$ cat src/rtl/led_scan_driver_if.sv
// Bundle between the scan driver and the display digit sources.
//   num        : 4-bit digit value returned by the source whose en bit is low
//   digit_mask : 1 = digit enabled (slot kept, en stays high when 0)
//   lz_en      : 1 = blank leading zeros
//   en         : active-low digit enables, at most one low at a time
//   seg        : active-low segments {dp,g,f,e,d,c,b,a}
//   frame_tick : one-cycle pulse on the first cycle of the top digit's slot
// master = scan driver, slave = digit sources / display side.
interface led_scan_driver_if #(
    parameter int NUM_DIGITS = 8
);
    logic [3:0]            num;
    logic [NUM_DIGITS-1:0] digit_mask;
    logic                  lz_en;
    logic [NUM_DIGITS-1:0] en;
    logic [7:0]            seg;
    logic                  frame_tick;

    modport master (
        input  num, digit_mask, lz_en,
        output en, seg, frame_tick
    );

    modport slave (
        output num, digit_mask, lz_en,
        input  en, seg, frame_tick
    );
endinterface

$ cat src/rtl/led_scan_driver.sv
// Multiplexed 7-segment scan controller.
// Steps through NUM_DIGITS slots of SCAN_DIV cycles each, top digit first.
// Every slot opens with BLANK_CYCLES of all-high enables, then one SETTLE
// cycle with the digit enable low, then SHOW cycles where seg holds the
// decode of num sampled at the end of SETTLE. Optional leading-zero blanking.
// Ports:
//   clk   : system clock
//   rst_n : asynchronous active-low reset
//   bus   : led_scan_driver_if master modport (num/digit_mask/lz_en in,
//           en/seg/frame_tick out, all outputs registered)
module led_scan_driver #(
    parameter int NUM_DIGITS   = 8,
    parameter int SCAN_DIV     = 100000,
    parameter int BLANK_CYCLES = 1000
) (
    input  logic              clk,
    input  logic              rst_n,
    led_scan_driver_if.master bus
);
    localparam int CW = $clog2(SCAN_DIV);
    localparam int IW = $clog2(NUM_DIGITS);
    localparam logic [CW-1:0] CNT_LAST   = CW'(SCAN_DIV - 1);
    localparam logic [CW-1:0] CNT_SETTLE = CW'(BLANK_CYCLES);
    localparam logic [IW-1:0] IDX_TOP    = IW'(NUM_DIGITS - 1);

    typedef enum logic [1:0] {
        ST_BLANK,
        ST_SETTLE,
        ST_SHOW
    } state_e;

    state_e                state_q, state_d;
    logic                  run_q, run_d;
    logic [CW-1:0]         cnt_q, cnt_d;
    logic [IW-1:0]         idx_q, idx_d;
    logic                  act_q, act_d;
    logic                  lzen_q, lzen_d;
    logic                  nz_q, nz_d;
    logic [NUM_DIGITS-1:0] en_q, en_d;
    logic [7:0]            seg_q, seg_d;
    logic                  tick_q, tick_d;
    logic [NUM_DIGITS-1:0] dig_sel;

    function automatic logic [7:0] seg_decode(input logic [3:0] v);
        case (v)
            4'h0: seg_decode = 8'hC0;
            4'h1: seg_decode = 8'hF9;
            4'h2: seg_decode = 8'hA4;
            4'h3: seg_decode = 8'hB0;
            4'h4: seg_decode = 8'h99;
            4'h5: seg_decode = 8'h92;
            4'h6: seg_decode = 8'h82;
            4'h7: seg_decode = 8'hF8;
            4'h8: seg_decode = 8'h80;
            4'h9: seg_decode = 8'h90;
            4'hA: seg_decode = 8'h88;
            4'hB: seg_decode = 8'h83;
            4'hC: seg_decode = 8'hC6;
            4'hD: seg_decode = 8'hA1;
            4'hE: seg_decode = 8'h86;
            4'hF: seg_decode = 8'h8E;
            default: seg_decode = 8'hFF;
        endcase
    endfunction

    always_ff @(posedge clk or negedge rst_n) begin
        if (!rst_n) begin
            state_q <= ST_BLANK;
            run_q   <= 1'b0;
            cnt_q   <= '0;
            idx_q   <= IDX_TOP;
            act_q   <= 1'b0;
            lzen_q  <= 1'b0;
            nz_q    <= 1'b0;
            en_q    <= '1;
            seg_q   <= '1;
            tick_q  <= 1'b0;
        end else begin
            state_q <= state_d;
            run_q   <= run_d;
            cnt_q   <= cnt_d;
            idx_q   <= idx_d;
            act_q   <= act_d;
            lzen_q  <= lzen_d;
            nz_q    <= nz_d;
            en_q    <= en_d;
            seg_q   <= seg_d;
            tick_q  <= tick_d;
        end
    end

    // Outputs are registered from the next-state values so that en/seg/tick
    // line up with the slot position they describe. The first edge after
    // reset re-enters slot 0 of the top digit (run_q low) so that cycle
    // carries frame_tick.
    always_comb begin
        run_d = 1'b1;
        if (!run_q) begin
            cnt_d = '0;
            idx_d = IDX_TOP;
        end else if (cnt_q == CNT_LAST) begin
            cnt_d = '0;
            idx_d = (idx_q == '0) ? IDX_TOP : idx_q - 1'b1;
        end else begin
            cnt_d = cnt_q + 1'b1;
            idx_d = idx_q;
        end

        if (cnt_d == CNT_SETTLE) begin
            state_d = ST_SETTLE;
        end else if (cnt_d > CNT_SETTLE) begin
            state_d = ST_SHOW;
        end else begin
            state_d = ST_BLANK;
        end

        dig_sel = {{(NUM_DIGITS-1){1'b0}}, 1'b1} << idx_d;
        tick_d  = (cnt_d == '0) && (idx_d == IDX_TOP);
        en_d    = '1;
        seg_d   = '1;
        act_d   = act_q;
        lzen_d  = lzen_q;
        nz_d    = tick_d ? 1'b0 : nz_q;

        case (state_d)
            ST_SETTLE: begin
                act_d  = bus.digit_mask[idx_d];
                lzen_d = bus.lz_en;
            end
            ST_SHOW: begin
                if (state_q == ST_SETTLE) begin
                    // Single sample point per slot; num is valid here
                    // because en was low throughout SETTLE.
                    if (act_q) begin
                        if (bus.num != 4'h0) begin
                            nz_d = 1'b1;
                        end
                        if (lzen_q && !nz_q && (bus.num == 4'h0) && (idx_q != '0)) begin
                            seg_d = '1;
                        end else begin
                            seg_d = seg_decode(bus.num);
                        end
                    end
                end else begin
                    seg_d = seg_q;
                end
            end
            default: ;
        endcase

        if ((state_d != ST_BLANK) && act_d) begin
            en_d = ~dig_sel;
        end
    end

    assign bus.en         = en_q;
    assign bus.seg        = seg_q;
    assign bus.frame_tick = tick_q;
endmodule

$ cat src/flat_wrapper.sv
// flat-port wrapper written by rule: the top's interface ports become plain ports
module led_scan_driver_flat 
#(
    parameter int NUM_DIGITS   = 8,
    parameter int SCAN_DIV     = 100000,
    parameter int BLANK_CYCLES = 1000
)
  (clk, rst_n, bus_num, bus_digit_mask, bus_lz_en, bus_en, bus_seg, bus_frame_tick);
  led_scan_driver_if #(.NUM_DIGITS(NUM_DIGITS)) bus_i ();
  input  logic clk;
  input  logic rst_n;
  input wire logic [$bits(bus_i.num)-1:0] bus_num;
  input wire logic [$bits(bus_i.digit_mask)-1:0] bus_digit_mask;
  input wire logic [$bits(bus_i.lz_en)-1:0] bus_lz_en;
  output wire logic [$bits(bus_i.en)-1:0] bus_en;
  output wire logic [$bits(bus_i.seg)-1:0] bus_seg;
  output wire logic [$bits(bus_i.frame_tick)-1:0] bus_frame_tick;
  assign bus_i.num = bus_num;
  assign bus_i.digit_mask = bus_digit_mask;
  assign bus_i.lz_en = bus_lz_en;
  assign bus_en = bus_i.en;
  assign bus_seg = bus_i.seg;
  assign bus_frame_tick = bus_i.frame_tick;
  led_scan_driver #(.NUM_DIGITS(NUM_DIGITS), .SCAN_DIV(SCAN_DIV), .BLANK_CYCLES(BLANK_CYCLES)) u_core (.clk(clk), .rst_n(rst_n), .bus(bus_i));
endmodule
$ cat config.mk
export PLATFORM = asap7
export DESIGN_NAME = led_scan_driver_flat
export DESIGN_NICKNAME = d
export VERILOG_FILES = /design/src/rtl/led_scan_driver_if.sv /design/src/rtl/led_scan_driver.sv /design/src/flat_wrapper.sv
export SDC_FILE = /design/constraint.sdc
export NUM_CORES = 1
export LEC_CHECK = 0
export ABC_CLOCK_PERIOD_IN_PS = 430
export BUFFER_PORTS_ARGS = -buffer_cell BUFx2_ASAP7_75t_R
export CAP_MARGIN = 20
export CELL_PAD_IN_SITES_DETAIL_PLACEMENT = 1
export CELL_PAD_IN_SITES_GLOBAL_PLACEMENT = 1
export CORE_ASPECT_RATIO = 1.1
export CORE_MARGIN = 0.5
export CORE_UTILIZATION = 43
export CORNER = TC
export DETAILED_ROUTE_END_ITERATION = 10
export PLACE_DENSITY = 0.88
export SETUP_SLACK_MARGIN = 10.0
export SYNTH_ARGS = -nofsm -noshare
export SYNTH_HDL_FRONTEND = slang
export SYNTH_SLANG_ARGS = --single-unit
$ cat constraint.sdc
# times in ps, capacitances in fF
create_clock -name clk -period 430 [get_ports clk]
set_input_delay 86 -clock clk [delete_from_list [all_inputs] [get_ports clk]]
set_output_delay 86 -clock clk [all_outputs]
set_load 1 [all_outputs]
$ cat asap7_excerpts/config.mk
# From asap7/config.mk (excerpt)
# The design's config.mk overrides what is set with ?=.
export DONT_USE_CELLS          = *x1p*_ASAP7* *xp*_ASAP7*
export DONT_USE_CELLS          += SDF* ICG*
export IO_PLACER_H             ?= M4
export IO_PLACER_V             ?= M5
export MIN_ROUTING_LAYER       ?= M2
export MIN_CLK_ROUTING_LAYER   ?= M4
export MAX_ROUTING_LAYER       ?= M7
$ cat asap7_excerpts/tech.lef
# From asap7/lef/asap7_tech_1x_201209.lef (excerpt)
LAYER M2
  TYPE ROUTING ;
  DIRECTION HORIZONTAL ;
  WIDTH 0.018 ;
  PITCH 0.045 0.036 ;
END M2
LAYER M3
  TYPE ROUTING ;
  DIRECTION VERTICAL ;
  PITCH 0.036 ;
  WIDTH 0.018 ;
END M3
LAYER M4
  TYPE ROUTING ;
  DIRECTION HORIZONTAL ;
  PITCH 0.048 ;
  WIDTH 0.024 ;
END M4
LAYER M5
  TYPE ROUTING ;
  DIRECTION VERTICAL ;
  PITCH 0.048 ;
  WIDTH 0.024 ;
END M5
LAYER M6
  TYPE ROUTING ;
  DIRECTION HORIZONTAL ;
  PITCH 0.064 ;
  WIDTH 0.032 ;
END M6
LAYER M7
  TYPE ROUTING ;
  DIRECTION VERTICAL ;
  PITCH 0.064 ;
  WIDTH 0.032 ;
  TYPE ROUTING ;
  DIRECTION VERTICAL ;
END M7
# From asap7/lef/asap7sc7p5t_28_R_1x_220121a.lef (excerpt)
SITE asap7sc7p5t
  CLASS CORE ;
  SIZE 0.054 BY 0.270 ;
END asap7sc7p5t
$ cat asap7_excerpts/setRC.tcl
# From asap7/setRC.tcl (excerpt)
# kohm/um and fF/um, for estimates until the routed wires are extracted.
set_layer_rc -layer M2 -resistance 4.62311E-02 -capacitance 1.84542E-01
set_layer_rc -layer M3 -resistance 3.63251E-02 -capacitance 1.53955E-01
set_layer_rc -layer M4 -resistance 2.03083E-02 -capacitance 1.89434E-01
set_layer_rc -layer M5 -resistance 1.93005E-02 -capacitance 1.71593E-01
set_layer_rc -layer M6 -resistance 1.18619E-02 -capacitance 1.76146E-01
set_layer_rc -layer M7 -resistance 1.25311E-02 -capacitance 1.47030E-01
set_wire_rc -signal -resistance 3.23151E-02 -capacitance 1.73323E-01
set_wire_rc -clock -resistance 5.13971E-02 -capacitance 1.44549E-01
$ cat asap7_excerpts/cells.lib
/* Excerpt of the cell library that the flow read, with its values unchanged. Cells: for some kinds
   of gate, the type with the most instances after synthesis (run 1). Some cells of the worst setup
   path after layout (run 1) are included. Delay tables are given for some arcs of that path, cut to
   the rows and columns near its slews and loads. Of an arc's conditions, only those that set its
   delay on the path are kept. Units and nominal conditions, the same in each file, are given once.
   Everything else is left out. */
/* asap7/lib/NLDM/asap7sc7p5t_AO_RVT_TT_nldm_211120.lib.gz */
library (asap7sc7p5t_AO_RVT_TT_nldm_211120) {
  delay_model : table_lookup;
  capacitive_load_unit (1,ff);
  leakage_power_unit : "1pW";
  time_unit : "1ps";
  voltage_unit : "1V";
  nom_temperature : 25;
  nom_voltage : 0.7;
  operating_conditions (PVT_0P7V_25C) {
    process : 1;
    temperature : 25;
    voltage : 0.7;
  }
  lu_table_template (delay_template_7x7_x1) {
    variable_1 : input_net_transition;
    variable_2 : total_output_net_capacitance;
  }
  cell (AOI21x1_ASAP7_75t_R) {
    area : 0.11664;
    pin (Y) {
      direction : output;
      function : "(!A1 * !B) + (!A2 * !B)";
      timing () {
        related_pin : "B";
        timing_sense : negative_unate;
        timing_type : combinational;
        when : "(A1 * !A2)";
        cell_rise (delay_template_7x7_x1) {
          index_1 ("5, 10, 20");
          index_2 ("0.36, 0.72");
          values ( \
            "8.80199, 10.2761", \
            "10.3047, 11.7541", \
            "13.0771, 14.8806" \
          );
        }
      }
    }
    pin (A1) {
      direction : input;
      capacitance : 1.11252;
    }
    pin (A2) {
      direction : input;
      capacitance : 0.963289;
    }
    pin (B) {
      direction : input;
      capacitance : 1.13437;
    }
  }
}
/* asap7/lib/NLDM/asap7sc7p5t_INVBUF_RVT_TT_nldm_220122.lib.gz */
library (asap7sc7p5t_INVBUF_RVT_TT_nldm_211120) {
  lu_table_template (delay_template_7x7_x1) {
    variable_1 : input_net_transition;
    variable_2 : total_output_net_capacitance;
  }
  cell (BUFx3_ASAP7_75t_R) {
    area : 0.08748;
    pin (Y) {
      direction : output;
      function : "A";
      timing () {
        related_pin : "A";
        timing_sense : positive_unate;
        timing_type : combinational;
        cell_fall (delay_template_7x7_x1) {
          index_1 ("10, 20");
          index_2 ("1.44, 2.88");
          values ( \
            "18.3329, 20.5664", \
            "22.0225, 24.2364" \
          );
        }
      }
    }
    pin (A) {
      direction : input;
      capacitance : 0.62959;
    }
  }
  cell (INVx1_ASAP7_75t_R) {
    area : 0.04374;
    leakage_power () {
      value : 51.1588;
    }
    pin (Y) {
      direction : output;
      function : "!A";
    }
    pin (A) {
      direction : input;
      capacitance : 0.619928;
    }
  }
}
/* asap7/lib/NLDM/asap7sc7p5t_OA_RVT_TT_nldm_211120.lib.gz */
library (asap7sc7p5t_OA_RVT_TT_nldm_211120) {
  lu_table_template (delay_template_7x7_x1) {
    variable_1 : input_net_transition;
    variable_2 : total_output_net_capacitance;
  }
  cell (OA31x2_ASAP7_75t_R) {
    area : 0.2187;
    pin (Y) {
      direction : output;
      function : "(A1 * B1) + (A2 * B1) + (A3 * B1)";
      timing () {
        related_pin : "A3";
        timing_sense : positive_unate;
        timing_type : combinational;
        cell_fall (delay_template_7x7_x1) {
          index_1 ("20, 40");
          index_2 ("1.44, 2.88, 5.76");
          values ( \
            "27.7707, 31.3022, 37.1234", \
            "32.913, 36.5482, 42.4222" \
          );
        }
      }
    }
    pin (A1) {
      direction : input;
      capacitance : 0.881756;
    }
    pin (A2) {
      direction : input;
      capacitance : 0.886317;
    }
    pin (A3) {
      direction : input;
      capacitance : 1.06364;
    }
    pin (B1) {
      direction : input;
      capacitance : 0.5018;
    }
  }
}
/* asap7/lib/NLDM/asap7sc7p5t_SEQ_RVT_TT_nldm_220123.lib */
library (asap7sc7p5t_SEQ_RVT_TT_nldm_220123) {
  lu_table_template (delay_template_7x7) {
    variable_1 : input_net_transition;
    variable_2 : total_output_net_capacitance;
  }
  cell (DFFASRHQNx1_ASAP7_75t_R) {
    area : 0.37908;
    leakage_power () {
      value : 288.555;
    }
    pin (QN) {
      direction : output;
      function : "IQN";
      timing () {
        related_pin : "CLK";
        timing_sense : non_unate;
        timing_type : rising_edge;
        cell_fall (delay_template_7x7) {
          index_1 ("20, 40, 80, 160");
          index_2 ("1.44, 2.88");
          values ( \
            "63.2169, 72.3062", \
            "68.8819, 77.9739", \
            "77.1001, 86.1947", \
            "88.3227, 97.4044" \
          );
        }
      }
    }
    pin (CLK) {
      direction : input;
      capacitance : 0.462899;
    }
    pin (D) {
      direction : input;
      capacitance : 0.561679;
    }
    pin (RESETN) {
      direction : input;
      capacitance : 0.73979;
    }
    pin (SETN) {
      direction : input;
      capacitance : 1.07945;
    }
    ff (IQN,IQNN) {
      clear : "!SETN";
      clocked_on : "CLK";
      next_state : "!D";
      preset : "!RESETN";
    }
  }
}
/* asap7/lib/NLDM/asap7sc7p5t_SIMPLE_RVT_TT_nldm_211120.lib.gz */
library (asap7sc7p5t_SIMPLE_RVT_TT_nldm_211120) {
  cell (AND3x1_ASAP7_75t_R) {
    area : 0.08748;
    leakage_power () {
      value : 100.76;
    }
    pin (Y) {
      direction : output;
      function : "(A * B * C)";
    }
    pin (A) {
      direction : input;
      capacitance : 0.589755;
    }
    pin (B) {
      direction : input;
      capacitance : 0.553015;
    }
    pin (C) {
      direction : input;
      capacitance : 0.55229;
    }
  }
  cell (NAND2x1_ASAP7_75t_R) {
    area : 0.08748;
    leakage_power () {
      value : 91.2355;
    }
    pin (Y) {
      direction : output;
      function : "(!A) + (!B)";
    }
    pin (A) {
      direction : input;
      capacitance : 0.990183;
    }
    pin (B) {
      direction : input;
      capacitance : 0.990331;
    }
  }
  cell (OR3x1_ASAP7_75t_R) {
    area : 0.08748;
    leakage_power () {
      value : 98.7865;
    }
    pin (Y) {
      direction : output;
      function : "(A) + (B) + (C)";
    }
    pin (A) {
      direction : input;
      capacitance : 0.591509;
    }
    pin (B) {
      direction : input;
      capacitance : 0.553062;
    }
    pin (C) {
      direction : input;
      capacitance : 0.553348;
    }
  }
}
; After elaboration in Yosys (flattened, before gate mapping)
; Memory sizes are Yosys's and may differ from the RTL's.
; Cells that the tools add are included.
[word_totals]
reg_bits = 43
rom_bits = 112
elab_cells = 56
n_memories = 1
[op_classes]
n_addsub = 2
magnitude_cmp = 2
eq_ne = 7
n_shift = 1
mux = 20
n_bitwise = 1
n_reduce_logical = 12
[mem_list]
columns = memory, words, word_bits, rd, rd_ports_with_merged_regs, write_ports, line
row1 = (name not given), 16, 7, 1, 0, 0, led_scan_driver.sv:45  ; case (v)
[op_table]
columns = cell, count
row1 = $mux 8, 5
row2 = $mux 17, 2
row3 = $add 17x1->17 const B, 1
row4 = $eq 17x10->1 const B, 1
row5 = $eq 17x17->1 const B, 1
row6 = $gt 17x10->1 const B, 1
row7 = $logic_not 17->1, 1
row8 = $mux 3, 3
row9 = $not 8->8, 1
row10 = $shl 1x3->8 const A, 1
row11 = $mux 1, 7
row12 = $logic_and 1x1->1, 5
row13 = $eq 2x1->1 const B, 2
row14 = $logic_not 4->1, 1
row15 = $lt 3x4->1 const B, 1
row16 = $mux 2, 2
row17 = $reduce_bool 4->1, 1
row18 = $bmux 1 s3, 1
row19 = $eq 3x3->1 const B, 1
row20 = $logic_not 3->1, 1
row21 = $reduce_bool 3->1, 1
row22 = $sub 3x1->3 const B, 1
row23 = $eq 2x2->1 const B, 1
row24 = $ne 2x1->1 const B, 1
row25 = other kinds (2), 2

; Longest topological paths before layout
; Gate-level depths: netlist (run 1).
[depth]
ltp_word = 11
mapped_depth = 12
ltp_nobuf = 9

; Least setup slack after synthesis (run 1)
; Ideal clock, no wire load.
[synth_timing]
path_type = reg2reg
startpoint = register u_core.cnt_q[0]
endpoint = register u_core.seg_q[4], in the netlist u_core.bus.seg[4]
arrival_ps = 407.3
path_slack_ps = -0.9
stages_incl_launch_ff = 12
path_buffers = 3
synth_period_minus_slack_ps = 430.9
cell_sequence = DFFASRHQNx1 OR5x1 BUFx3 OR2x2 BUFx6f OR4x1 OA211x2 OR4x1 BUFx6f AND3x2 OA211x2 AOI21x1
[synth_via]
elab_chain_cells = 8
word_cells_on_any_way = 11
[synth_lines]
columns = element, line
row1 = "start, declared", led_scan_driver.sv:34  ; logic [CW-1:0] cnt_q, cnt_d;
row2 = "start signal, assigned", led_scan_driver.sv:81  ; cnt_q <= cnt_d;
row3 = $add 17x1->17 or $eq 17x17->1 (tied branches), "led_scan_driver.sv:105, led_scan_driver.sv:101"
row4 = $mux 17 *, led_scan_driver.sv:101  ; end else if (cnt_q == CNT_LAST) begin
row5 = $mux 17 *, led_scan_driver.sv:98  ; if (!run_q) begin
row6 = $gt 17x10->1, led_scan_driver.sv:111  ; end else if (cnt_d > CNT_SETTLE) begin
row7 = $mux 2, led_scan_driver.sv:111
row8 = $mux 2 *, led_scan_driver.sv:109  ; if (cnt_d == CNT_SETTLE) begin
row9 = net u_core.state_d[1], led_scan_driver.sv:32  ; state_e state_q, state_d;
row10 = $eq 2x2->1 *, led_scan_driver.sv:125  ; case (state_d)
row11 = $ne 2x1->1 (no source line) or $mux 8 (tied branches), -
row12 = "end signal, assigned", led_scan_driver.sv:87  ; seg_q <= seg_d;
row13 = "end, declared", led_scan_driver.sv:40  ; logic [7:0] seg_q, seg_d;
; The timed path passes the listed nets; every way through them passes the cells marked *.
; A chain may end at the register's enable or synchronous reset.

; Worst setup path after layout (run 1)
[layout_timing]
startpoint = register u_core.cnt_q[0]
endpoint = register u_core.seg_q[5], in the netlist u_core.bus.seg[5]
[layout_via]
elab_chain_cells = 8
word_cells_on_any_way = 11
[layout_lines]
columns = element, line
row1 = $add 17x1->17 or $eq 17x17->1 (tied branches), "led_scan_driver.sv:105, led_scan_driver.sv:101"
row2 = $mux 17 *, led_scan_driver.sv:101
row3 = $mux 17 *, led_scan_driver.sv:98
row4 = $gt 17x10->1, led_scan_driver.sv:111
row5 = $mux 2, led_scan_driver.sv:111
row6 = $mux 2 *, led_scan_driver.sv:109
row7 = $eq 2x2->1 *, led_scan_driver.sv:125
row8 = $ne 2x1->1 (no source line) or $mux 8 (tied branches), -
; Every way passes the cells marked *; elsewhere a longest branch is shown, timed or not.

; The excerpt's cells in the synthesized netlist (run 1)
[synth_cell_usage]
columns = lib_cell, count, total_area_um2
row1 = INVx1, 45, 1.968
row2 = DFFASRHQNx1, 42, 15.921
row3 = AND3x1, 24, 2.100
row4 = NAND2x1, 22, 1.925
row5 = OR3x1, 13, 1.137
row6 = AOI21x1, 5, 0.583
row7 = OA31x2, 3, 0.656
row8 = BUFx3, 1, 0.087
row9 = types not in the excerpt (26), 134, 14.390
row10 = all cells, 289, 38.768

; Worst setup path after layout (run 1), arc by arc
; Extracted parasitics: loads include the wires, and delays are computed at the effective capacitance, not at the whole load.
[layout_launch]
path_type = reg2reg
launch_clock_arrival_ps = 55.8
[layout_arcs]
columns = lib_cell, pins, edge_in_out, wire_delay_in_ps, in_slew_ps, fanout, load_fF, arc_delay_ps
row1 = DFFASRHQNx1, CLK to QN, rise to fall, 0.0, 40.6, 3, 2.12, 73.2
row2 = OR5x1, E to Y, fall to fall, 0.2, 33.4, 3, 2.22, 59.0
row3 = OR4x1, B to Y, fall to fall, 0.1, 27.6, 2, 1.84, 45.2
row4 = OA31x2, A3 to Y, fall to fall, 0.1, 22.9, 4, 2.90, 32.0
row5 = BUFx3, A to Y, fall to fall, 0.1, 18.8, 1, 0.99, 20.9
row6 = AO211x2, A1 to Y, fall to fall, 0.1, 7.1, 2, 1.41, 24.2
row7 = OR4x1, A to Y, fall to fall, 0.1, 11.0, 5, 4.15, 48.1
row8 = AND3x4, C to Y, fall to fall, 0.5, 38.9, 7, 4.71, 41.7
row9 = OA211x2, B to Y, fall to fall, 0.6, 16.2, 1, 1.23, 38.3
row10 = AOI21x1, B to Y, fall to rise, 0.1, 14.6, 1, 0.70, 13.1
[layout_path_end]
arrival_ps = 453.4
t_required_ps = 467.3
path_slack_ps = 13.9

==> flow_results.org, run 1 <==
** Critical path
- Kind of end point of the critical path :: register
- CP Data Required Time :: 467 ps
- Largest driver fanout on the critical path :: 7
- Worst setup path category :: register to register
- Critical path data arrival time :: about 450 ps
- The worst setup path is launched from a register.
- For the worst flop-to-flop path, the logic depth is 9.

** Power
- Internal Pwr Total :: 106.4 uW
- Share of power burned in combinational logic :: ~15%
- Clock network fraction of total power :: 34.5%
- Reported leakage power :: 0.03797 uW
- Pwr dens :: approximately 3400 nW/um^2
- Of the total power, the share spent switching nets is 33.75%.
- VDD sags by at most 1.009 mV.
- In this run the power spent charging and discharging nets is 54.20 uW.
- Overall power after layout :: 160.6 uW
- Sequential cells account for about half of the total power.

** Worst hold path
- Number of cells traversed by the worst hold path :: 1
- Path category of the worst min-delay check :: register to register

** Synthesis
- Average cell area after synthesis :: 0.1341 um^2
- For this run, asynchronously set or reset flops after synthesis account for 100.0%.
- Register bit total from synthesis :: 42
- The synthesized design devotes to its leading area cell type 41.07% of total area.
- Post-Syn Instances :: 289
- After synthesis the cells add up to 38.77 um^2.
- Unique cell type count in the Yosys netlist :: 34
- Yosys warns :: 1
- After synthesis, the most frequently instantiated cells are INVx1_ASAP7_75t_R (45), DFFASRHQNx1_ASAP7_75t_R (42), AND3x1_ASAP7_75t_R (24).
- In the post-synthesis netlist, the cell with the most instances is INVx1_ASAP7_75t_R.
- Of all cell types, the one taking the most synthesized area is DFFASRHQNx1_ASAP7_75t_R.
- By area the synthesized netlist is led by DFFASRHQNx1_ASAP7_75t_R (41%), AND3x1_ASAP7_75t_R (5.4%), INVx1_ASAP7_75t_R (5.1%).
- Post-synthesis sequential area ratio :: about two fifths
- Among all flip-flop cells after synthesis, the most frequent one is DFFASRHQNx1_ASAP7_75t_R.

** Placed design
- Routability-driven placement finished with a final weighted congestion of 0.5237.
- Timing analysis after detailed placement gives a worst setup slack of 5.752 ps.
- Detailed placement finished with a half-perimeter wire length of 581.6 um.
- PortBufs :: 30

** Global routing
- GR Layer Usage M2 :: 17.85%
- For this run, global-route usage on M3 was measured as 19.30%.
- Across every metal layer, demand over resource in global routing totals 8.453%.
- Entering global routing, the biggest net connects 43 pins.
- Global route overflow :: 0
- First-pass GRT wire length :: about 1.2 mm
- For this run, global-route usage on M4 was measured as 1.653%.
- The number of global-route vias before repair came to 2770.
- Most Used Layer, Global Route :: M3

** Detailed routing
- Dividing the detail-routed via count by the number of cells gives 6.328.
- After detailed routing, the number of remaining DRC violations is 0.
- Drt first-iter violations :: 34
- Length of the first detailed-routing pass in iterations :: 4
- Wires add up to 759 um.
- Antenna viol nets, final :: 0
- The routed layout has 2917 vias.
- Post-detailed-route wirelength per cell :: 1.646 um

** Status
- The flow ran to the end, and the final reports show no timing, DRC or antenna violations.

** Clock network
- Buffers inserted during clock tree synthesis total 5.
- TritonCTS built the clock tree.
- Hold-fix buffers at CTS :: 0
- Clk slew on worst S/H paths :: 41 ps
- Clock insertion delay at the later pin of the skew report :: 56 ps
- The H-tree was split into 2 levels.
- Total number of clock tree sinks :: 42
- The clock passes through at most 2 buffers.
- Clock root cell :: BUFx2_ASAP7_75t_R

** Job
- Max-cap viol count :: 0

** Layout
- The repair_antennas step left the layout with diodes totalling 0.
- Fraction of final layout cells sized beyond drive strength 1 :: 32.13%
- From synthesis to final layout, the design area changed by 21.59%.
- The net count of the finished layout is 403.

** Timing
- The number of pins exceeding their max-slew limit in the final report came to 0.
- The final hold violation count is 0.
- Counting I/O delays and the setup requirement, the final critical path takes 416.1 ps.
- Setup repair after global routing could not meet its margin everywhere.
- At the pin with the least slew margin, the transition time is 215.9 ps.
- Headroom to the max-slew limit came out at 32.54%.
- Smallest setup slack after layout :: 13.87 ps
- In the final timing run, aggregate negative setup slack is 0 ps.
- Total setup violations reported at the end of the flow :: 0
- Clock skew on the completed layout was measured at 6.082 ps.
- Timing would allow up to 2403 MHz.
- Final worst path period share :: 96.77%

** Die
- 32 I/O pins were placed.
- Once the floorplan was initialized, standard cells occupied between 40% and 50% of the core.
- Vertical extent of the die :: between 10 and 15 um
- The die is 10.05 um wide.
- The die covers 110.2 um^2.
- Std-Cell Core Area :: 87.13 um^2
- Number of rows in the core area :: 36
## area by class of cell
class / count / area, um^2
Inverter: 46 / 2.027
Tap cell: 72 / 2.100
Clock buffer: 6 / 0.4374
Timing Repair Buffer: 64 / 5.161
Sequential cell: 42 / 15.92
Tie cell: 44 / 1.925
Fill cell: 641 / 39.99
Multi-Input combinational cell: 185 / 19.41
Clock inverter: 2 / 0.1604
## kinds of logic after synthesis
family,Yosys count,synth area share [%]
AO/OA/AOI/OAI,52,16.43
XOR/XNOR,6,2.482
adder cells (fa/ha/maj),1,0.3385
buffers and inverters,61,9.026
flip-flops,42,41.07
other,1,0.1128
AND/OR/NAND/NOR,126,30.54
## flip-flops by register name (all words and copies together), names as in the netlist
signal / count
u_core.act_q: 1
u_core.run_q: 1
u_core.nz_q: 1
u_core.lzen_q: 1
u_core.state_q: 2
u_core.bus.frame_tick: 1
u_core.idx_q: 3
u_core.bus.en: 8
u_core.bus.seg: 7
u_core.cnt_q: 17
## power by group through the flow
stage | Clock [uW] | Sequential [uW] | Combinational [uW]
after floorplan | 0 | 84.7 | 15.4
after global placement | 0 | 84.3 | 22.9
after detailed placement | 0 | 84.3 | 23.2
after CTS | 56.1 | 81.1 | 23.5
after global routing | 59.5 | 81.1 | 25.4
final | 55.4 | 81.1 | 24.1
## routing by layer
metal,vias to the layer above,wire [um]
M1,1147,-
M2,1637,273
M3,108,419
M4,25,51
M5,0,14
M6,0,0
M7,-,0
## metrics by stage
| stage | cell area (um^2) | instances | utilization [%] | hold WS (ps) |
|---|---|---|---|---|
| floorplan | 40.75 | 332 | - | 55.05 |
| global placement | 45.31 | 439 | 52.01 | 57.49 |
| detailed placement | 45.31 | 439 | 52.01 | 57.92 |
| CTS | 46.17 | 450 | 53.00 | 55.75 |
| global route | 47.14 | 461 | 54.10 | 57.23 |
| finish | 47.14 | 461 | 54.10 | 55.52 |
## worst max-delay path, cell delays in order (launching register included)
cell                     delay [ps]
DFFASRHQNx1_ASAP7_75t_R          73
OR5x1_ASAP7_75t_R                59
OR4x1_ASAP7_75t_R                45
OA31x2_ASAP7_75t_R               32
BUFx3_ASAP7_75t_R                21
AO211x2_ASAP7_75t_R              24
OR4x1_ASAP7_75t_R                48
AND3x4_ASAP7_75t_R               42
OA211x2_ASAP7_75t_R              38
AOI21x1_ASAP7_75t_R              13
## layout by cell type, fill, tap and decap left out, types with 10 or more instances in the layout
cell	instances
OR3x1_ASAP7_75t_R	13
TIEHIx1_ASAP7_75t_R	44
INVx1_ASAP7_75t_R	45
OA21x2_ASAP7_75t_R	12
OR4x1_ASAP7_75t_R	12
AND4x1_ASAP7_75t_R	12
AND2x2_ASAP7_75t_R	10
BUFx2_ASAP7_75t_R	36
AO21x1_ASAP7_75t_R	12
NAND2x1_ASAP7_75t_R	22
OR2x2_ASAP7_75t_R	11
DFFASRHQNx1_ASAP7_75t_R	42
NOR2x1_ASAP7_75t_R	10
BUFx3_ASAP7_75t_R	34
AND3x1_ASAP7_75t_R	24
## final timing paths
path | to | slack, ps | startpoint
max in group asynchronous | u_core.bus.seg[3] | 271 | rst_n
min in group asynchronous | u_core.bus.frame_tick | 66 | rst_n
hold reg to reg | u_core.bus.seg[2] | 56 | u_core.bus.seg[2]
setup reg to reg | u_core.bus.seg[5] | 14 | u_core.cnt_q[0]
setup / recovery | u_core.bus.seg[5] | 14 | u_core.cnt_q[0]
hold / removal | u_core.bus.seg[2] | 56 | u_core.bus.seg[2]
## repair_timing
action                     4_1_cts  5_1_grt
pin swaps                        0        9
setup buffers                    3       11
resized for setup                0        0
setup endpoints to repair        4        4
No activity file was read; power rests on OpenSTA's default activity.
==> run 2: changes to the inputs <==
- BUFFER_PORTS_ARGS: -buffer_cell BUFx2_ASAP7_75t_R -> not set
- CORE_UTILIZATION: 43 -> 45
- DONT_BUFFER_PORTS: not set -> 1
- PLACE_DENSITY: 0.88 -> 0.87
==> run 2 against run 1 <==
Sequential share of layout area up 1.3 points. Die area fell by 4.0%. Clock skew up 0.71 ps. Fmax increased by 0.97%. Largest cell class unchanged. Largest power group unchanged. Utilization rose by 0.43 points. Sequential power hardly changed. Wire length fell by 0.40%. Design area decreased by 3.8%.
==> flow_results.org, run 2 (synthesis gave the netlist of run 1 again) <==
** Status
- The run finished with clean final reports.

** Layout
- After the last flow step, the layout net total stands at 377.
- The top cell types in the final layout, fill and taps aside, are INVx1_ASAP7_75t_R (45), TIEHIx1_ASAP7_75t_R (44), DFFASRHQNx1_ASAP7_75t_R (42).
- Number of flip-flops under the largest register name :: 17
- Compared with the post-synthesis result, the final layout area differs by 17.00%.
- Fill cells in the final layout number 600.
- Ant diodes :: 0
- Register with the highest flop count :: u_core.cnt_q
- Excluding fillers, the count of instances in the completed layout stands at ~430.
- Fraction of final layout cells sized beyond drive strength 1 :: around 27%
- The library cell used most frequently in the layout, excluding fill and tap cells, is INVx1_ASAP7_75t_R.
- Final core utilization :: 54.53%

** Detailed routing
- The first routing iteration left 48 violations.
- Using the TritonRoute via totals, the vias-per-cell ratio works out to around 6.4.
- After detailed routing, the number of remaining DRC violations is 0.
- Antenna viol nets, final :: 0
- WL final :: between 700 and 800 um
- Post-detailed-route wirelength per cell :: about 1.7 um
- Length of the first detailed-routing pass in iterations :: 3
- Total number of vias :: 2786

** Power
- Share of power burned in combinational logic :: 12.7%
- Sequential power share :: between 50% and 60%
- Power dissipated by switching net loads :: about 56 uW
- Reported leakage power :: 0.03569 uW
- Switching Fraction :: 34.69%
- Largest voltage drop on the vdd net :: 1.208 mV
- Overall power after layout :: between 150 and 200 uW
- Internal Pwr Total :: 105.2 uW
- Pwr dens :: 3553 nW/um^2
- Clock network fraction of total power :: 37.1%

** Clock network
- Clock buffer count from CTS :: 5
- The clock net in this run drives a total of between 40 and 50 sinks.
- TritonCTS built the clock tree.
- Clk slew on worst S/H paths :: 46 ps
- Clock root cell :: BUFx2_ASAP7_75t_R
- H-tree Lvls :: 2
- Deepest clock path buffer count :: 2
- At the later pin of the worst-skew pair, clock insertion delay measures around 58 ps.

** Timing
- Total setup violations reported at the end of the flow :: 0
- Slew at the pin with the worst max-slew slack :: 216.3 ps
- The tightest hold path in the finished design has a slack of ~26 ps.
- Number of hold violations in the final report :: 0
- Final worst path period share :: 95.85%
- Headroom to the max-slew limit :: 32.39%
- Setup repair after global routing left no endpoint under its margin.
- Tmin final :: 412.2 ps
- TNS Setup :: 0 ps
- Slew Limit Fails :: 0
- Between clock sinks in the finished design, the worst skew comes to a little under 7 ps.
- Derived from the worst setup path, the maximum achievable clock frequency is 2426 MHz.

** Critical path
- The worst setup path is captured at a register.
- Path depth of the worst reg2reg path :: 8
- Cells along the critical path :: OR5x1 > OR2x2 > OR4x1 > OA211x2 > OR4x1 > AND3x4 > OA211x2 > AOI21x1
- In this design, the largest share of critical-path delay is due to simple AND/OR/NAND/NOR gates.
- STA puts the critical path data required time at 470 ps.
- Critical path data arrival time :: ~450 ps
- FF-to-FF setup slack :: 18 ps
- Of all nets on the critical path, the largest fanout is 7.
- Slowest Stage Delay on Critical Path :: 73 ps
- Startpoint class of the critical path :: register
- In this run the critical register-to-register path is launched from u_core.cnt_q[2].
- For this design, the slowest cell found on the critical path is DFFASRHQNx1_ASAP7_75t_R.
- The worst register-to-register path ends at u_core.bus.seg[5].
- Together, buffers and inverters on the worst path number 0.
- Worst setup path category :: register to register

** Placed design
- The congestion estimate from routability-driven global placement came to 0.5280.
- Number of placed cells counting well taps :: 407
- HPWL after detailed placement :: 576.9 um
- PortBufs :: 0

** Worst hold path
- Counting instances, the worst hold path has a depth of 2.
- Worst min-delay path endpoint :: u_core.bus.seg[1]
- Startpoint of the lowest-slack hold path :: bus_num[2]
- Path category of the worst min-delay check :: input pin to register

** Die
- 32 I/O pins were placed.
- Chip width :: approximately 10 um
- Vertical extent of the die :: 10.73 um
- Std-Cell Core Area :: just over 80 um^2
- Floorplan die area :: about 110 um^2
- After floorplanning, the core was divided into 35 placement rows.
- Initial standard-cell utilization of the core :: 46.61%

** Global routing
- The number of global-route vias before repair was around 2800.
- Entering global routing, the biggest net connects 43 pins.
- Across every metal layer, demand over resource in global routing totals 9.037%.
- The first global-routing pass estimated 1.229 mm of wire.
- Global route overflow :: 0

** Job
- Max-cap violations in this run came to 0.
[run 2: layout make-up]
type                    count  area (um^2)  area share, %
clock inverters             3       0.3062         0.6750
well taps                  70        2.041          4.500
flip-flops and latches     42        15.92          35.10
repair buffers             38        3.368          7.425
tie cells                  44        1.925          4.243
multi-input cells         185        19.41          42.78
inverters                  46        2.027          4.468
clock buffers               5       0.3645         0.8036
[run 2: worst reg2reg max path, stage by stage (launching register included)]
cell and delay (ps):
DFFASRHQNx1_ASAP7_75t_R 73, OR5x1_ASAP7_75t_R 55, OR2x2_ASAP7_75t_R 32, OR4x1_ASAP7_75t_R 46, OA211x2_ASAP7_75t_R 42, OR4x1_ASAP7_75t_R 51, AND3x4_ASAP7_75t_R 42, OA211x2_ASAP7_75t_R 39
AOI21x1_ASAP7_75t_R 14
[run 2: repair_timing]
| action | in CTS | in global routing |
|---|---|---|
| setup endpoints to repair | 5 | 3 |
| hold buffers | 1 | 0 |
| gates resized for setup | 0 | 0 |
| hold endpoints to repair | 42 | 0 |
| setup buffers | 6 | 11 |
| pin swaps | 2 | 5 |
[run 2: layer usage]
metal  part of all wire [%]  track usage (%)  vias to the layer above  routed length, um
M3                       57            21.47                      119                428
M4                      7.0            2.331                       24                 53
M1                        -                -                     1095                  -
M5                      2.8            1.958                        0                 21
M7                        0                0                        -                  0
M2                       33            17.65                     1548                252
M6                        0                0                        0                  0
[run 2: power groups by stage]
stage	Combinational, uW	Sequential [uW]	Clock [uW]
6_report	20.4	81.0	59.8
5_1_grt	21.7	81.0	63.7
4_1_cts	19.6	81.0	61.2
3_5_place_dp	16.3	84.3	0
3_3_place_gp	16.1	84.3	0
2_1_floorplan	15.4	84.7	0
[run 2: worst max path at each step]
stage | from | slack [ps] | to | cells past startpoint
global placement | u_core.cnt_q[4] | 13 | u_core.bus.seg[5] | 8
CTS | u_core.cnt_q[8] | 15 | u_core.bus.seg[5] | 8
finish | u_core.cnt_q[2] | 18 | u_core.bus.seg[5] | 8
global route | u_core.cnt_q[2] | 9 | u_core.bus.seg[5] | 8
floorplan | u_core.cnt_q[0] | 0.7 | u_core.bus.seg[4] | 11
detailed placement | u_core.cnt_q[4] | 3 | u_core.bus.seg[5] | 8
[run 2: per-stage QoR]
| stage | area (um^2) | setup slack (ps) |
|---|---|---|
| after detailed placement | 43.07 | 2.559 |
| after global placement | 43.07 | 12.85 |
| after floorplan | 40.75 | 0.7273 |
| after global routing | 45.36 | 9.061 |
| final | 45.36 | 17.85 |
| after CTS | 44.34 | 15.27 |
==> run 3: changes to the inputs <==
- ABC_CLOCK_PERIOD_IN_PS: 430 -> 530
- PLACE_DENSITY: 0.87 -> 0.84
- SKIP_LAST_GASP: not set -> 1
- clock period: 430 -> 530 ps (I/O delays scaled with it)
==> run 3 against run 2 <==
Global-route usage decreased by 0.68 points. Critical path depth did not move. Utilization shrank 3.9 points. Die area stayed put. Fmax shrank 8.2%. First-iteration DRC count shrank 13%. Register-to-register slack improved by 63 ps. Critical path type unchanged. Non-clock buffer count down 37. Clock-buffer cell count rose by 2. Total power is 17% lower. Highest routed layer unchanged.
==> flow_results.org, run 3 (synthesis gave the netlist of run 1 again) <==
** Job
- The tool flagged a number of max-cap violations equal to 0.

** Critical path
- Cells along the critical path :: OR5x1 > OR2x2 > OR4x1 > OA211x2 > OR4x1 > AND3x2 > OA211x2 > AOI21x1
- The slowest stage of the critical path is the DFFASRHQNx1_ASAP7_75t_R cell.
- The critical path contains buffers and inverters numbering 0 combined.
- Top Family by Delay on Critical Path :: simple AND/OR/NAND/NOR gates
- STA classifies the critical path endpoint as a register.
- Critical path data arrival time :: 487 ps
- Beginning of the worst register-to-register path :: u_core.cnt_q[0]
- STA puts the critical path data required time at approximately 570 ps.
- Tracing the worst setup path back leads to its startpoint at u_core.cnt_q[0].
- Worst setup path category :: register to register
- In this design, the stage delay of the slowest critical-path cell is 89 ps.
- Startpoint class of the critical path :: register
- In this run the worst path has a maximum fanout of 7.

** Layout
- Leading cell types in the layout, fill and taps excluded :: INVx1_ASAP7_75t_R (45), TIEHIx1_ASAP7_75t_R (44), DFFASRHQNx1_ASAP7_75t_R (42)
- Leaving out fill and tap cells, the most frequent cell in the layout is INVx1_ASAP7_75t_R.
- The repair_antennas step left the layout with diodes totalling 0.
- The register with the most flip-flops in the final layout is u_core.cnt_q.
- The finished layout holds 396 standard cells, fillers aside.
- Area growth syn-to-layout :: 8.688%
- The finished cells cover around 42 um^2.
- Cells with a size suffix above 1 make up 19.02% of the layout.
- The filler cells instantiated in the layout total 572.
- The register with the most flip-flops in the layout has 17 of them.
- For this run, the post-layout net count is 340.

** Power
- Across the VDD grid, the largest voltage drop is between 1 and 1.5 mV.
- In this run the power density over the cells is 3174 nW/um^2.
- Overall power after layout :: ~130 uW
- In this run the static leakage power is 0.02892 uW.

** Die
- Number of rows in the core area :: 35
- For this design the top-level I/O count stands at 32.
- The die is 10.73 um tall.
- The die covers 105.7 um^2.
- The die is 9.849 um wide.
- Initial standard-cell utilization of the core :: 46.61%
- Std-Cell Core Area :: 83.18 um^2

** Status
- The flow ran to the end, and the final reports show no timing, DRC or antenna violations.

** Global routing
- Via count of the first global-routing pass :: ~2500
- First-pass GRT wire length :: 1.140 mm
- Global routing used around 8.4% of the available tracks across all layers.
- After global routing the overflow that remains totals 0.
- Largest net degree at the start of global routing :: 43

** Timing
- Clock skew on the completed layout was measured at 5.534 ps.
- Highest Clock Rate :: 2226 MHz
- In the final timing run, aggregate negative setup slack is 0 ps.
- The number of pins exceeding their max-slew limit in the final report is 0.
- Total setup violations reported at the end of the flow :: 0
- Number of hold violations in the final report :: 0
- At the pin with the least slew margin, the transition time is about 100 ps.
- Unrepaired setup endpoints after global routing :: no
- Subtracting the final worst setup slack from the clock period gives 449.2 ps.
- Measured against its own limit, the worst slew margin works out to 67.82%.
- Final worst path period share :: approximately 85%

** Placed design
- Final weighted congestion in routability-driven placement :: approximately 0.52
- HPWL after detailed placement :: 544.9 um
- Cell area after placement :: 41.31 um^2
- Number of placed cells counting well taps :: slightly below 400
- The count of buffers added on input and output ports is 0.

** Detailed routing
- Drt first-iter violations :: 42
- Length of the first detailed-routing pass in iterations :: 2
- Post-detailed-route DRC marker count :: 0
- Post-detailed-route wirelength per cell :: 1.768 um
- WL final :: 700 um
- For this block, the via count after detailed routing is ~2600.
- Vias per Instance :: 6.634
- The count of nets left with antenna violations once routing finished came out at 0.

** Clock network
- Post-CTS sizing :: 0
- The H-tree was split into 2 levels.
- In this run the deepest clock path goes through 2 buffers.
- The clock drives 42 sinks.
- Clock buffer count from CTS :: 5
- The number of setup buffers added after CTS is 0.
- Hold-fix buffers at CTS :: 0
- Clock latency on the worst-skew pair, taken at its later pin, is 55 ps.
- CTS tree :: done
- Clk slew on worst S/H paths :: 41 ps
- The tree is rooted in a BUFx2_ASAP7_75t_R.

** Worst hold path
- Path category of the worst min-delay check :: input pin to async pin
run 3: path summary, 6_finish.rpt:
| path | to | slack [ps] | cells past startpoint |
|---|---|---|---|
| max in group asynchronous | u_core.idx_q[2] | 484 | 0 |
| min in group clk | u_core.bus.seg[1] | 48 | 2 |
| worst min register to register | u_core.bus.seg[2] | 55 | 1 |
| worst max-delay path | u_core.bus.seg[4] | 81 | 8 |
| worst min-delay path | u_core.bus.seg[5] | 11 | 0 |
| worst max register to register | u_core.bus.seg[4] | 81 | 8 |
run 3: through the flow:
step / utilization (%) / hold slack (ps) / worst slack, ps
final: 50.66 / 11.26 / 80.80
after global routing: 50.66 / 8.047 / 67.16
after CTS: 50.66 / 11.22 / 82.65
after detailed placement: 49.66 / 57.64 / 84.76
after global placement: 49.66 / 58.07 / 97.25
after floorplan: - / 55.05 / 99.11
run 3: area by class of cell:
type	instances	area (um^2)	share of cell area (%)
inverter	46	2.027	4.810
multi-input combinational	185	19.30	45.81
tie	44	1.925	4.567
timing repair buffer	1	0.08748	0.2076
clock inverter	1	0.08748	0.2076
clock buffer	7	0.7436	1.765
tap	70	2.041	4.844
sequential	42	15.92	37.79
run 3: per-layer routing:
metal,vias to the layer above,track usage [%],wire length [um]
M7,-,0,0
M6,0,0,0
M5,0,1.632,19
M4,20,2.369,49
M3,125,18.95,383
M2,1461,17.38,249
M1,1021,-,-
run 3: power by group:
part,internal (uW),switching (uW),leakage [uW],total (uW)
clock network,24.7,30.8,0.000989,55.5
registers,65.3,1.52,0.00723,66.8
logic,5.16,6.22,0.0207,11.4
